[src/rtl/izh_pkg.sv]
// Shared definitions for the Izhikevich datapath: FSM state encoding and
// signed fixed-point width / saturation-limit helpers.
package izh_pkg;

    typedef enum logic [3:0] {
        IDLE = 4'b0001,
        RD   = 4'b0010,
        ADD  = 4'b0100,
        WR   = 4'b1000
    } state_t;

    // Data words carry NUMWIDTH as the MSB index, so the width is one more.
    function automatic int data_w(input int numwidth);
        return numwidth + 1;
    endfunction

    function automatic longint sat_max(input int numwidth);
        return (longint'(1) << numwidth) - 1;
    endfunction

    function automatic longint sat_min(input int numwidth);
        return longint'(1) << numwidth;
    endfunction

endpackage

[src/rtl/inext_accum_arbiter_if.sv]
// Bundle between the SPU array, the i_next memory and the accumulate arbiter.
// The slave modport is the arbiter's view; master is the surrounding system.
interface inext_accum_arbiter_if
    import izh_pkg::*;
#(
    parameter int NUM_REQ  = 2,
    parameter int NUMWIDTH = 16,
    parameter int TAGBITS  = 1
);
    localparam int DW = data_w(NUMWIDTH);

    logic [NUM_REQ-1:0]         req;
    logic [NUM_REQ*TAGBITS-1:0] req_tag;
    logic [NUM_REQ*DW-1:0]      req_weight;
    logic [NUM_REQ-1:0]         ack;
    logic                       hold;
    logic                       mem_rd_en;
    logic [TAGBITS-1:0]         mem_rd_addr;
    logic [DW-1:0]              mem_rd_data;
    logic                       mem_wr_en;
    logic [TAGBITS-1:0]         mem_wr_addr;
    logic [DW-1:0]              mem_wr_data;
    logic                       busy;
    logic                       sat_flag;
    logic                       sat_clr;

    modport slave (
        input  req, req_tag, req_weight, hold, mem_rd_data, sat_clr,
        output ack, mem_rd_en, mem_rd_addr, mem_wr_en, mem_wr_addr,
               mem_wr_data, busy, sat_flag
    );

    modport master (
        output req, req_tag, req_weight, hold, mem_rd_data, sat_clr,
        input  ack, mem_rd_en, mem_rd_addr, mem_wr_en, mem_wr_addr,
               mem_wr_data, busy, sat_flag
    );

endinterface

[src/rtl/fixed_sat_adder.sv]
// Signed two's-complement adder that clamps to the representable range
// instead of wrapping; sat reports that clamping happened.
module fixed_sat_adder
    import izh_pkg::*;
#(
    parameter int NUMWIDTH = 16
) (
    input  logic [NUMWIDTH:0] a,
    input  logic [NUMWIDTH:0] b,
    output logic [NUMWIDTH:0] sum,
    output logic              sat
);
    localparam int            DW   = data_w(NUMWIDTH);
    localparam logic [DW-1:0] MAXV = DW'(sat_max(NUMWIDTH));
    localparam logic [DW-1:0] MINV = DW'(sat_min(NUMWIDTH));

    logic [DW:0] wide_sum;

    assign wide_sum = {a[DW-1], a} + {b[DW-1], b};

    // The two top bits of the widened sum disagree exactly on overflow;
    // the extra sign bit tells which direction it went.
    always_comb begin
        sat = 1'b0;
        sum = wide_sum[DW-1:0];
        if (wide_sum[DW] != wide_sum[DW-1]) begin
            sat = 1'b1;
            sum = wide_sum[DW] ? MINV : MAXV;
        end
    end

endmodule

[src/rtl/inext_accum_arbiter.sv]
// Round-robin arbiter that owns the i_next port and performs each SPU's
// read-add-write atomically, so same-tag updates can never interleave.
module inext_accum_arbiter
    import izh_pkg::*;
#(
    parameter int NUM_REQ  = 2,
    parameter int NUMWIDTH = 16,
    parameter int TAGBITS  = 1
) (
    input  logic                  clk,
    input  logic                  asyn_reset,
    inext_accum_arbiter_if.slave  bus
);
    localparam int                DW    = data_w(NUMWIDTH);
    localparam int                IDXW  = $clog2(NUM_REQ);
    localparam logic [IDXW:0]     NR_W  = (IDXW+1)'(NUM_REQ);
    localparam logic [IDXW-1:0]   LAST  = IDXW'(NUM_REQ - 1);

    logic [TAGBITS-1:0] tag_arr [NUM_REQ];
    logic [DW-1:0]      wt_arr  [NUM_REQ];

    generate
        for (genvar gi = 0; gi < NUM_REQ; gi++) begin : g_unpack
            assign tag_arr[gi] = bus.req_tag[gi*TAGBITS +: TAGBITS];
            assign wt_arr[gi]  = bus.req_weight[gi*DW +: DW];
        end
    endgenerate

    state_t             state_reg, state_next;
    logic [IDXW-1:0]    rr_ptr_reg, rr_ptr_next;
    logic [IDXW-1:0]    grant_idx_reg, grant_idx_next;
    logic [TAGBITS-1:0] tag_reg, tag_next;
    logic [DW-1:0]      wt_reg, wt_next;
    logic [DW-1:0]      result_reg, result_next;
    logic               sat_reg, sat_next;
    logic               sat_flag_reg, sat_flag_next;

    logic               win_found;
    logic [IDXW-1:0]    win_idx;
    logic [IDXW:0]      rr_sum;
    logic [IDXW-1:0]    rr_idx;

    logic [DW-1:0]      add_sum;
    logic               add_sat;

    logic [NUM_REQ-1:0] ack_v;
    logic               rd_en_v, wr_en_v;
    logic [TAGBITS-1:0] rd_addr_v, wr_addr_v;
    logic [DW-1:0]      wr_data_v;

    fixed_sat_adder #(.NUMWIDTH(NUMWIDTH)) u_add (
        .a   (bus.mem_rd_data),
        .b   (wt_reg),
        .sum (add_sum),
        .sat (add_sat)
    );

    // Scan from rr_ptr upward; the wrap is an explicit subtract so that
    // non-power-of-two requester counts rotate correctly.
    always_comb begin
        win_found = 1'b0;
        win_idx   = '0;
        rr_sum    = '0;
        rr_idx    = '0;
        for (int k = 0; k < NUM_REQ; k++) begin
            rr_sum = {1'b0, rr_ptr_reg} + (IDXW+1)'(k);
            if (rr_sum >= NR_W)
                rr_sum = rr_sum - NR_W;
            rr_idx = rr_sum[IDXW-1:0];
            if (!win_found && bus.req[rr_idx]) begin
                win_found = 1'b1;
                win_idx   = rr_idx;
            end
        end
    end

    always_comb begin
        state_next     = state_reg;
        rr_ptr_next    = rr_ptr_reg;
        grant_idx_next = grant_idx_reg;
        tag_next       = tag_reg;
        wt_next        = wt_reg;
        result_next    = result_reg;
        sat_next       = sat_reg;
        sat_flag_next  = sat_flag_reg;
        ack_v          = '0;
        rd_en_v        = 1'b0;
        rd_addr_v      = '0;
        wr_en_v        = 1'b0;
        wr_addr_v      = '0;
        wr_data_v      = '0;
        case (state_reg)
            IDLE: begin
                if (!bus.hold && win_found) begin
                    grant_idx_next = win_idx;
                    tag_next       = tag_arr[win_idx];
                    wt_next        = wt_arr[win_idx];
                    state_next     = RD;
                end
            end
            RD: begin
                rd_en_v    = 1'b1;
                rd_addr_v  = tag_reg;
                state_next = ADD;
            end
            ADD: begin
                result_next = add_sum;
                sat_next    = add_sat;
                state_next  = WR;
            end
            WR: begin
                wr_en_v     = 1'b1;
                wr_addr_v   = tag_reg;
                wr_data_v   = result_reg;
                ack_v       = NUM_REQ'(1) << grant_idx_reg;
                if (sat_reg)
                    sat_flag_next = 1'b1;
                rr_ptr_next = (grant_idx_reg == LAST) ? '0 : grant_idx_reg + IDXW'(1);
                state_next  = IDLE;
            end
            default: state_next = IDLE;
        endcase
        // A clear in the same cycle as a new saturation still leaves the flag low.
        if (bus.sat_clr)
            sat_flag_next = 1'b0;
    end

    always_ff @(posedge clk or posedge asyn_reset) begin
        if (asyn_reset) begin
            state_reg     <= IDLE;
            rr_ptr_reg    <= '0;
            grant_idx_reg <= '0;
            tag_reg       <= '0;
            wt_reg        <= '0;
            result_reg    <= '0;
            sat_reg       <= 1'b0;
            sat_flag_reg  <= 1'b0;
        end else begin
            state_reg     <= state_next;
            rr_ptr_reg    <= rr_ptr_next;
            grant_idx_reg <= grant_idx_next;
            tag_reg       <= tag_next;
            wt_reg        <= wt_next;
            result_reg    <= result_next;
            sat_reg       <= sat_next;
            sat_flag_reg  <= sat_flag_next;
        end
    end

    assign bus.ack         = ack_v;
    assign bus.mem_rd_en   = rd_en_v;
    assign bus.mem_rd_addr = rd_addr_v;
    assign bus.mem_wr_en   = wr_en_v;
    assign bus.mem_wr_addr = wr_addr_v;
    assign bus.mem_wr_data = wr_data_v;
    assign bus.busy        = (state_reg != IDLE);
    assign bus.sat_flag    = sat_flag_reg;

endmodule

[src/flat_wrapper.sv]
// flat-port wrapper written by rule: the top's interface ports become plain ports
module inext_accum_arbiter_flat import izh_pkg::*;
#(
    parameter int NUM_REQ  = 2,
    parameter int NUMWIDTH = 16,
    parameter int TAGBITS  = 1
)
  (clk, asyn_reset, bus_req, bus_req_tag, bus_req_weight, bus_hold, bus_mem_rd_data, bus_sat_clr, bus_ack, bus_mem_rd_en, bus_mem_rd_addr, bus_mem_wr_en, bus_mem_wr_addr, bus_mem_wr_data, bus_busy, bus_sat_flag);
  inext_accum_arbiter_if #(.NUM_REQ(NUM_REQ), .NUMWIDTH(NUMWIDTH), .TAGBITS(TAGBITS)) bus_i ();
  input  logic clk;
  input  logic asyn_reset;
  input wire logic [$bits(bus_i.req)-1:0] bus_req;
  input wire logic [$bits(bus_i.req_tag)-1:0] bus_req_tag;
  input wire logic [$bits(bus_i.req_weight)-1:0] bus_req_weight;
  input wire logic [$bits(bus_i.hold)-1:0] bus_hold;
  input wire logic [$bits(bus_i.mem_rd_data)-1:0] bus_mem_rd_data;
  input wire logic [$bits(bus_i.sat_clr)-1:0] bus_sat_clr;
  output wire logic [$bits(bus_i.ack)-1:0] bus_ack;
  output wire logic [$bits(bus_i.mem_rd_en)-1:0] bus_mem_rd_en;
  output wire logic [$bits(bus_i.mem_rd_addr)-1:0] bus_mem_rd_addr;
  output wire logic [$bits(bus_i.mem_wr_en)-1:0] bus_mem_wr_en;
  output wire logic [$bits(bus_i.mem_wr_addr)-1:0] bus_mem_wr_addr;
  output wire logic [$bits(bus_i.mem_wr_data)-1:0] bus_mem_wr_data;
  output wire logic [$bits(bus_i.busy)-1:0] bus_busy;
  output wire logic [$bits(bus_i.sat_flag)-1:0] bus_sat_flag;
  assign bus_i.req = bus_req;
  assign bus_i.req_tag = bus_req_tag;
  assign bus_i.req_weight = bus_req_weight;
  assign bus_i.hold = bus_hold;
  assign bus_i.mem_rd_data = bus_mem_rd_data;
  assign bus_i.sat_clr = bus_sat_clr;
  assign bus_ack = bus_i.ack;
  assign bus_mem_rd_en = bus_i.mem_rd_en;
  assign bus_mem_rd_addr = bus_i.mem_rd_addr;
  assign bus_mem_wr_en = bus_i.mem_wr_en;
  assign bus_mem_wr_addr = bus_i.mem_wr_addr;
  assign bus_mem_wr_data = bus_i.mem_wr_data;
  assign bus_busy = bus_i.busy;
  assign bus_sat_flag = bus_i.sat_flag;
  inext_accum_arbiter #(.NUM_REQ(NUM_REQ), .NUMWIDTH(NUMWIDTH), .TAGBITS(TAGBITS)) u_core (.clk(clk), .asyn_reset(asyn_reset), .bus(bus_i));
endmodule
[config.mk]
export PLATFORM = ihp-sg13g2
export DESIGN_NAME = inext_accum_arbiter_flat
export DESIGN_NICKNAME = d
export VERILOG_FILES = /design/src/rtl/izh_pkg.sv /design/src/rtl/inext_accum_arbiter_if.sv /design/src/rtl/fixed_sat_adder.sv /design/src/rtl/inext_accum_arbiter.sv /design/src/flat_wrapper.sv
export SDC_FILE = /design/constraint.sdc
export NUM_CORES = 1
export LEC_CHECK = 0
export BUFFER_PORTS_ARGS = -buffer_cell sg13g2_buf_2
export CAP_MARGIN = 10
export CORE_ASPECT_RATIO = 0.8
export CORE_MARGIN = 17
export CORE_UTILIZATION = 35
export CTS_CLUSTER_SIZE = 5
export DETAILED_ROUTE_END_ITERATION = 16
export GPL_TIMING_DRIVEN = 0
export PLACE_DENSITY = 0.56
export SYNTH_ARGS = -nofsm -noshare
export SYNTH_HDL_FRONTEND = slang
export SYNTH_SLANG_ARGS = --single-unit
[constraint.sdc]
create_clock -name clk -period 2.3 [get_ports clk]
set_clock_uncertainty 0.15 [all_clocks]
set_input_delay 0.23 -clock clk [delete_from_list [all_inputs] [get_ports clk]]
set_output_delay 0.23 -clock clk [all_outputs]
set_load 0.1 [all_outputs]
==> results of run 1 <==
cell type report:
type                    count  area, µm²
plain buffers              12        103
repair buffers            106        933
multi-input cells         258       2880
flip-flops and latches     43       2110
clock buffers               9        131
inverters                  27        147
fillers                   914       8100
clock inverters             5       27.2
worst max-delay path, delay by kind of cell, from the launching register on:
family	cells	cell delay, ns
compound gates	8	1.17
buf+inv	2	0.27
flops	1	0.23
simple gates	1	0.14
power groups by stage:
stage / Sequential, mW / Combinational, mW / Clock [mW]
after detailed placement: 1.66 / 1.18 / 0
after floorplan: 1.61 / 0.938 / 0
after CTS: 1.65 / 1.19 / 0.341
final: 1.65 / 1.20 / 0.332
after global routing: 1.69 / 1.34 / 0.375
after global placement: 1.66 / 1.14 / 0
metrics by stage:
stage                     hold slack [ns]  utilization  power (mW)  TNS [ns]  worst slack, ns
after floorplan                     0.122            -        2.54         0            0.115
after global placement              0.122        0.415        2.81         0           0.0863
after detailed placement            0.125        0.424        2.84     -1.03           -0.130
after CTS                          0.0760        0.436        3.19         0           0.0569
after global routing               0.0895        0.439        3.41         0           0.0509
final                              0.0900        0.439        3.18         0            0.225
final timing paths:
kind                                         end  slack [ns]  cells after the start
setup reg to reg            u_core.result_reg[7]        0.22                     11
min in group asynchronous   u_core.result_reg[8]        0.11                      2
hold / removal              u_core.result_reg[0]        0.09                      4
max in group asynchronous  u_core.result_reg[12]        1.29                      4
setup / recovery            u_core.result_reg[7]        0.22                     11
hold reg to reg              u_core.bus.sat_flag        0.14                      2
kinds of logic (layout without fill, tap and decap cells):
logic type / after synthesis / after routing
AO/OA/AOI/OAI: 65 / 65
XOR/XNOR: 26 / 26
buffers and inverters: 39 / 159
flip-flops: 43 / 43
multiplexers: 36 / 36
AND/OR/NAND/NOR: 131 / 131
metal layers:
metal	wire length [µm]	part of all wire	vias to the layer above
Metal5	0	0	-
Metal4	74	0.0062	0
Metal3	6150	0.51	22
Metal2	5800	0.48	1188
Metal1	-	-	1442
cell usage in the layout (no fill, tap or decap), types with 8 or more instances in the layout:
master / netlist / layout
sg13g2_a21oi_1: 11 / 11
sg13g2_a21o_1: 8 / 8
sg13g2_a22oi_1: 19 / 19
sg13g2_and2_1: 30 / 30
sg13g2_xnor2_1: 18 / 18
sg13g2_nand2_1: 34 / 34
sg13g2_o21ai_1: 18 / 18
sg13g2_buf_2: 0 / 85
sg13g2_dfrbpq_1: 43 / 43
sg13g2_xor2_1: 8 / 8
sg13g2_mux2_1: 36 / 36
sg13g2_buf_1: 11 / 31
sg13g2_nor2_1: 25 / 25
sg13g2_buf_4: 0 / 9
sg13g2_inv_1: 27 / 32
what timing repair did:
item	4_1_cts	5_1_grt
pin swaps	1	3
hold endpoints to repair	1	0
setup endpoints to repair	8	9
gates cloned	0	0
resized for setup	0	1
setup buffers	1	4
hold buffers	1	0
==> flow_summary_export.csv, run 1 <==
group,metric,value,unit
status,run_status,"completed",
floorplan,number_of_core_rows,28,
critical_path,worst_setup_path_end_kind,"flip-flop",
layout,synthToLayoutAreaGrowth,20.8,%
global_route,grt_max_degree,9,
power_and_ir_drop,power_per_cell_area,503,nW/µm²
worst_hold_path,hp-start,"bus_mem_rd_data[0]",
floorplan,nWellTaps,0,
critical_path,timing.rr.start,"u_core.wt_reg[1]",
synth,synth.ff_latch_count,43,
placement,place.port_buffers,83,
synth,seq_area_frac_synth,0.402,
clock_network,number_of_h_tree_levels,3,
placement,dp_hpwl,9.71,mm
global_route,number_of_global_route_vias_before_repair,2854,
synth,synth-main-ff-cell,"sg13g2_dfrbpq_1",
timing,max_slew.worst_pin.slew,0.387,ns
synth,muxShareOfSynthArea,0.125,
floorplan,io_pins,84,
placement,dpl_cell_area,6110,µm²
critical_path,startpoint_type,"flip-flop",
critical_path,worstPathRequired,2.26,ns
critical_path,timing_worst_setup_path_type,"flip-flop to flip-flop",
detailed_routing,drt_wl_total,12.0,mm
global_route,grt_first_pass_wirelength,18.6,mm
synth,synthTopCellsByArea,"sg13g2_dfrbpq_1 (40%), sg13g2_mux2_1 (12%), sg13g2_and2_1 (5.2%), sg13g2_xnor2_1 (5.0%), sg13g2_nand2_1 (4.7%)",
clock_network,cts.path.max_buffers,2,
clock_network,cts_tree,"done",
clock_network,cts-buffers-inserted,9,
worst_hold_path,timing.hold.worst.class,"primary input to flip-flop",
synth,synth_cell_type_count,27,
critical_path,worstPathArrival,2.04,ns
power_and_ir_drop,vdd_drop_max,8.38,mV
global_route,global_route.usage.metal4,0,
placement,global_placement_routability_congestion,0.511,
synth,synthSimpleGateAreaFrac,0.219,
critical_path,worst_setup_path_startpoint,"u_core.wt_reg[1]",
floorplan,coreArea,14400,µm²
power_and_ir_drop,standby_leakage_power,534,nW
synth,synth-warning-count,1,
critical_path,crit_chain,"or2_1 > a221oi_1 > a21o_1 > a221oi_1 > o21ai_1 > a21o_1 > a21oi_2 > a21oi_2 > buf_8 > buf_1 > a22oi_1",
synth,synthesis.nets,399,
synth,yosys.area_share.xor_xnor,0.0721,
synth,synth_largest_type_area_fraction,0.402,
timing,fin_crit_sh,0.902,
global_route,globalRouteOverflowTotal,0,
detailed_routing,wire_per_inst,26.1,µm
layout,post_route_cells_drive_above_1_share,0.213,
synth,syn_area,5240,µm²
timing,final_period_minus_worst_setup_slack,2.08,ns
synth,post-synth-top-count-cell,"sg13g2_dfrbpq_1",
power_and_ir_drop,netSwitchingPower,0.990,mW
synth,netlist_instances,340,
timing,drv_fanout,0,
global_route,track_usage,0.0689,
power_and_ir_drop,internal_power,2.19,mW
synth,synth_area_leader_cell,"sg13g2_dfrbpq_1",
detailed_routing,routed_via_density,5.77,
critical_path,critPathSlowestCell,"sg13g2_dfrbpq_1",
global_route,globalRoutemetal2Util,0.156,
power_and_ir_drop,comb_power_share,0.378,
timing,max_freq,482,MHz
power_and_ir_drop,p_clk_frac,0.104,
global_route,number_of_antenna_violations_at_the_first_check_in_global_routing,0,
floorplan,floorplan.initialDensity,0.363,
job,maxCapViolations,0,
timing,hold_viol_final,0,
synth,syn_avg_cell_area,15.4,µm²
timing,slew_violations,0,
clock_network,worst_skew_pair_latency,0.23,ns
power_and_ir_drop,power.switching_fraction,0.311,
layout,postLayoutCellArea,6330,µm²
timing,slew_headroom,0.846,
floorplan,die_area,24500,µm²
layout,number_of_standard_cells_in_the_layout_taps_in_and_fillers_out,460,
layout,nNetsFinal,516,
detailed_routing,drt.antenna.violating_nets,0,
layout,diodes_inserted,0,
clock_network,tritoncts_num_sinks,43,
floorplan,fp.dieW,171,µm
synth,synth-compound-area-share,0.134,
critical_path,critPathMaxStageDelay,0.23,ns
global_route,use_metal3,0.123,
timing,final-setup-viol-count,0,
clock_network,clk_root_buffer_cell,"sg13g2_buf_4",
critical_path,path_max_fanout,8,
power_and_ir_drop,seq_power_share,0.518,
global_route,grt-busiest-layer,"Metal2",
floorplan,die_y,143,µm
placement,numPlacedInstances,440,
timing,setup_repair_after_global_routing_missed_its_margin,"no",
synth,synth_comb_area_leader,"simple AND/OR/NAND/NOR gates",
detailed_routing,initialDrtViolationCount,98,
synth,netlist_top_cells_count,"sg13g2_dfrbpq_1 (43), sg13g2_mux2_1 (36), sg13g2_nand2_1 (34)",
detailed_routing,drc,0,
detailed_routing,via_count,2652,
detailed_routing,detailedRoute.firstPassIterationCount,4,
clock_network,clk_pin_slew,0.05,ns
(Power assumes the default switching activity.)
==> run 2, diff against run 1 <==
==> constraint.sdc (replaced) <==
create_clock -name clk -period 2.39 [get_ports clk]
set_clock_uncertainty 0.15 [all_clocks]
set_input_delay 0.239 -clock clk [delete_from_list [all_inputs] [get_ports clk]]
set_output_delay 0.239 -clock clk [all_outputs]
set_load 0.1 [all_outputs]
==> flow_summary_export.csv, run 2 (synthesis results as in run 1) <==
group,metric,value,unit
timing,slew_headroom,0.841,
timing,hold_viol_final,0,
detailed_routing,metal3RoutedLength,6.16,mm
layout,layout.cells.most_common,"sg13g2_buf_2",
timing,final_worst_path_setup_slack,0.239,ns
layout,layout.cells.most_common_list,"sg13g2_buf_2 (83), sg13g2_dfrbpq_1 (43), sg13g2_mux2_1 (36)",
clock_network,clk_pin_slew,0.05,ns
critical_path,reg2reg_depth,11,
placement,dp_hpwl,9.71,mm
timing,max_freq,465,MHz
placement,global_placement_routability_congestion,0.511,
critical_path,startpoint_type,"flip-flop",
detailed_routing,via_count,2641,
power_and_ir_drop,standby_leakage_power,535,nW
worst_hold_path,timing.hold.worst.class,"primary input to flip-flop",
power_and_ir_drop,vdd_drop_max,8.07,mV
power_and_ir_drop,power_per_cell_area,484,nW/µm²
power_and_ir_drop,fin_total_pwr,3.06,mW
global_route,globalRouteOverflowTotal,0,
critical_path,worst_setup_path_end_kind,"flip-flop",
global_route,grt_max_degree,9,
layout,nNetsFinal,516,
critical_path,path_max_fanout,8,
timing,drv_fanout,0,
floorplan,die_area,24500,µm²
global_route,track_usage,0.0689,
global_route,number_of_antenna_violations_at_the_first_check_in_global_routing,0,
layout,diodes_inserted,0,
placement,place.port_buffers,83,
global_route,grt_first_pass_wirelength,18.6,mm
layout,synthToLayoutAreaGrowth,20.8,%
timing,final-setup-viol-count,0,
timing,slew_violations,0,
floorplan,io_pins,84,
detailed_routing,drt.antenna.violating_nets,0,
timing,finalHoldWorstSlack,0.0999,ns
floorplan,number_of_core_rows,28,
timing,max_slew.worst_pin.slew,0.399,ns
worst_hold_path,whs_path_depth,4,
global_route,number_of_global_route_vias_before_repair,2850,
floorplan,floorplan.initialDensity,0.363,
detailed_routing,routed_via_density,5.74,
status,run_status,"completed",
floorplan,nWellTaps,0,
detailed_routing,drt_wl_total,12.1,mm
detailed_routing,drc,0,
placement,dpl_worst_slack,-0.0487,ns
clock_network,tritoncts_num_sinks,43,
floorplan,fp.dieW,171,µm
floorplan,die_y,143,µm
clock_network,clk_root_buffer_cell,"sg13g2_buf_4",
timing,fin_crit_sh,0.900,
critical_path,worstPathArrival,2.11,ns
detailed_routing,metal4_length,130,µm
layout,num-fill-cells,910,
clock_network,cts_tree,"done",
clock_network,worst_skew_pair_latency,0.23,ns
detailed_routing,routedLengthmetal2,5.78,mm
layout,post_route_cells_drive_above_1_share,0.209,
job,maxCapViolations,0,
critical_path,timing_worst_setup_path_type,"flip-flop to flip-flop",
critical_path,worstPathRequired,2.35,ns
clock_network,cts.path.max_buffers,2,
detailed_routing,detailedRoute.firstPassIterationCount,4,
clock_network,number_of_h_tree_levels,3,
floorplan,coreArea,14400,µm²
clock_network,cts-buffers-inserted,9,
detailed_routing,wire_per_inst,26.2,µm
timing,setup_repair_after_global_routing_missed_its_margin,"no",
timing,final_period_minus_worst_setup_slack,2.15,ns
detailed_routing,initialDrtViolationCount,108,
layout,fin_util,0.438,
-- run 2: cell types whose count changed in the layout (fill, tap and decap cells not counted) --
cell | before | now
sg13g2_buf_2 | 85 | 83
sg13g2_buf_1 | 31 | 33
-- run 2: path summary, 6_finish.rpt --
| check | from | end | slack (ns) |
|---|---|---|---|
| max | u_core.wt_reg[1] | u_core.result_reg[7] | 0.24 |
| min | bus_mem_rd_data[0] | u_core.result_reg[0] | 0.1 |
| max reg2reg | u_core.wt_reg[1] | u_core.result_reg[7] | 0.24 |
| min reg2reg | u_core.bus.sat_flag | u_core.bus.sat_flag | 0.14 |
| max in group asynchronous | asyn_reset | u_core.result_reg[12] | 1.37 |
| min in group asynchronous | asyn_reset | u_core.result_reg[8] | 0.13 |
-- run 2: cell type report --
type	count	area, µm²	area share
multi-input cells	258	2880	0.455
flip-flops and latches	43	2110	0.333
repair buffers	106	929	0.147
inverters	27	147	0.0232
clock buffers	9	131	0.0207
plain buffers	12	103	0.0164
clock inverters	5	27.2	0.00430
-- run 2: metrics by stage --
step,cell area [µm²],cells,setup TNS [ns]
3_5_place_dp,6110,440,-0.377
6_report,6320,460,0
5_1_grt,6320,460,0
2_1_floorplan,5240,340,0
3_3_place_gp,5990,423,0
4_1_cts,6290,455,0
-- run 2: critical path, stage by stage (launching register included) --
cell and delay, ns:
sg13g2_dfrbpq_1 0.23, sg13g2_or2_1 0.14, sg13g2_a221oi_1 0.21, sg13g2_a21o_1 0.19, sg13g2_a221oi_1 0.13, sg13g2_o21ai_1 0.22, sg13g2_a21o_1 0.21, sg13g2_a21oi_2 0.09
sg13g2_a21oi_2 0.10, sg13g2_buf_8 0.10, sg13g2_buf_1 0.17, sg13g2_a22oi_1 0.09
-- run 2: routing by layer --
layer / global-route usage / part of all wire / vias up
Metal3: 0.123 / 0.51 / 25
Metal4: 0 / 0.011 / 0
Metal1: - / - / 1442
Metal2: 0.156 / 0.48 / 1174
Metal5: 0 / 0 / -
-- run 2: power by group --
group,internal [mW],switching (mW),total (mW)
registers,1.40,0.184,1.59
clock network,0.145,0.173,0.319
logic,0.559,0.597,1.16
total,2.11,0.954,3.06
-- run 2: repair_timing --
item                       in CTS  in global routing
hold endpoints to repair        1                  0
setup buffers                   0                  5
setup endpoints to repair       1                  9
pin swaps                       1                  3
hold buffers                    1                  0
resized for setup               0                  0
==> run 3, diff against run 2 <==
--- a/config.mk
+++ b/config.mk
@@ -14,6 +14,7 @@
 export DETAILED_ROUTE_END_ITERATION = 16
 export GPL_TIMING_DRIVEN = 0
 export PLACE_DENSITY = 0.56
+export RECOVER_POWER = 25
 export SYNTH_ARGS = -nofsm -noshare
 export SYNTH_HDL_FRONTEND = slang
 export SYNTH_SLANG_ARGS = --single-unit
==> flow_summary_export.csv, run 3 (synthesis results as in run 1) <==
group,metric,value,unit
status,run_status,"completed",
placement,dp_hpwl,9.71,mm
power_and_ir_drop,vdd_drop_max,8.07,mV
layout,layout.cells.most_common_list,"sg13g2_buf_2 (82), sg13g2_dfrbpq_1 (43), sg13g2_mux2_1 (36)",
timing,final-setup-viol-count,0,
floorplan,die_y,143,µm
critical_path,timing_worst_setup_path_type,"flip-flop to flip-flop",
critical_path,critPathSlowestCell,"sg13g2_dfrbpq_1",
power_and_ir_drop,p_clk_frac,0.104,
clock_network,number_of_h_tree_levels,3,
power_and_ir_drop,standby_leakage_power,535,nW
clock_network,clk_pin_slew,0.05,ns
clock_network,tritoncts_num_sinks,43,
global_route,grt_first_pass_wirelength,18.6,mm
power_and_ir_drop,power.switching_fraction,0.312,
power_and_ir_drop,power_per_cell_area,485,nW/µm²
timing,drv_fanout,0,
floorplan,io_pins,84,
timing,slew_violations,0,
detailed_routing,routed_via_density,5.73,
detailed_routing,via_count,2636,
layout,fin_util,0.438,
global_route,number_of_global_route_vias_before_repair,2850,
floorplan,coreArea,14400,µm²
detailed_routing,initialDrtViolationCount,107,
detailed_routing,wire_per_inst,26.3,µm
placement,place.port_buffers,83,
critical_path,crit_buf_inv,2,
detailed_routing,drt.antenna.violating_nets,0,
worst_hold_path,timing.hold.worst.class,"primary input to flip-flop",
power_and_ir_drop,comb_power_share,0.378,
clock_network,cts_tree,"done",
floorplan,number_of_core_rows,28,
power_and_ir_drop,seq_power_share,0.518,
layout,nNetsFinal,516,
critical_path,critical-path-top-delay-family,"compound AO/OA/AOI/OAI gates",
floorplan,floorplan.initialDensity,0.363,
detailed_routing,drc,0,
timing,hold_viol_final,0,
detailed_routing,highest_layer,"Metal4",
placement,global_placement_routability_congestion,0.511,
clock_network,cts-buffers-inserted,9,
power_and_ir_drop,netSwitchingPower,0.955,mW
floorplan,die_area,24500,µm²
layout,synthToLayoutAreaGrowth,20.7,%
global_route,grt_max_degree,9,
clock_network,clk_root_buffer_cell,"sg13g2_buf_4",
floorplan,nWellTaps,0,
detailed_routing,drt_wl_total,12.1,mm
layout,diodes_inserted,0,
global_route,globalRouteOverflowTotal,0,
detailed_routing,metal4_length,136,µm
critical_path,worstPathRequired,2.35,ns
timing,slew_headroom,0.843,
timing,final_period_minus_worst_setup_slack,2.15,ns
job,maxCapViolations,0,
critical_path,path_max_fanout,8,
power_and_ir_drop,internal_power,2.11,mW
critical_path,crit_chain,"or2_1 > a221oi_1 > a21o_1 > a221oi_1 > o21ai_1 > a21o_1 > a21oi_2 > a21oi_2 > buf_8 > buf_1 > a22oi_1",
detailed_routing,routedLengthmetal2,5.82,mm
layout,postLayoutCellArea,6320,µm²
clock_network,worst_skew_pair_latency,0.23,ns
clock_network,cts.path.max_buffers,2,
floorplan,fp.dieW,171,µm
detailed_routing,detailedRoute.firstPassIterationCount,4,
layout,layout.cells.most_common,"sg13g2_buf_2",
layout,post_route_cells_drive_above_1_share,0.207,
critical_path,worst_setup_path_end_kind,"flip-flop",
timing,fin_crit_sh,0.900,
timing,max_freq,465,MHz
timing,setup_repair_after_global_routing_missed_its_margin,"no",
global_route,number_of_antenna_violations_at_the_first_check_in_global_routing,0,
global_route,track_usage,0.0689,
critical_path,startpoint_type,"flip-flop",
detailed_routing,metal3RoutedLength,6.13,mm
timing,max_slew.worst_pin.slew,0.394,ns
critical_path,critPathMaxStageDelay,0.23,ns
critical_path,worstPathArrival,2.11,ns
placement,dpl_cell_area,6110,µm²
==> run 3: cell types whose count changed in the layout (fill, tap and decap cells not counted) <==
| cell | before | now |
|---|---|---|
| sg13g2_buf_1 | 33 | 34 |
| sg13g2_buf_2 | 83 | 82 |
==> run 3: final timing paths <==
path                            slack [ns]               endpoint           startpoint  cells after the start
worst max-delay path                  0.24   u_core.result_reg[7]     u_core.wt_reg[1]                     11
worst min-delay path                  0.10   u_core.result_reg[0]   bus_mem_rd_data[0]                      4
worst max register to register        0.24   u_core.result_reg[7]     u_core.wt_reg[1]                     11
worst min register to register        0.14    u_core.bus.sat_flag  u_core.bus.sat_flag                      2
max in group asynchronous             1.37  u_core.result_reg[12]           asyn_reset                      4
min in group asynchronous             0.13   u_core.result_reg[8]           asyn_reset                      2
==> run 3: what timing repair did <==
item	4_1_cts	5_1_grt
hold buffers	1	0
resized for setup	0	0
cloned	0	0
pin swaps	1	3
setup buffers	0	5
endpoints found under the setup margin	1	9
hold endpoints to repair	1	0
==> run 3: power groups by stage <==
stage | registers [mW] | logic [mW] | clock network (mW)
detailed placement | 1.60 | 1.14 | 0
CTS | 1.59 | 1.14 | 0.329
global placement | 1.60 | 1.10 | 0
global route | 1.63 | 1.29 | 0.361
floorplan | 1.55 | 0.902 | 0
finish | 1.59 | 1.16 | 0.320
==> run 3: area by class of cell <==
class                           instances  area, µm²
Multi-Input combinational cell        258       2880
Sequential cell                        43       2110
Fill cell                             911       8110
Clock buffer                            9        131
Clock inverter                          5       27.2
Buffer                                 12        103
Inverter                               27        147
Timing Repair Buffer                  106        927
==> run 3: layer usage <==
layer	global-route usage	vias up
Metal1	-	1442
Metal2	0.156	1167
Metal3	0.123	27
Metal4	0	0
Metal5	0	-
==> run 3: worst register-to-register path, stage by stage, from the launching register on <==
cell and delay [ns]:
sg13g2_dfrbpq_1 0.23, sg13g2_or2_1 0.14, sg13g2_a221oi_1 0.21, sg13g2_a21o_1 0.19
sg13g2_a221oi_1 0.13, sg13g2_o21ai_1 0.22, sg13g2_a21o_1 0.21, sg13g2_a21oi_2 0.09
sg13g2_a21oi_2 0.10, sg13g2_buf_8 0.10, sg13g2_buf_1 0.17, sg13g2_a22oi_1 0.09
==> run 3: metrics by stage <==
stage	instances	TNS (ns)	hold WS, ns	setup WS, ns	total power [mW]
2_1_floorplan	340	0	0.122	0.196	2.45
4_1_cts	455	0	0.0850	0.000604	3.06
3_3_place_gp	423	0	0.122	0.167	2.70
6_report	460	0	0.100	0.238	3.06
3_5_place_dp	440	-0.377	0.125	-0.0487	2.74
5_1_grt	460	0	0.0985	0.0414	3.28
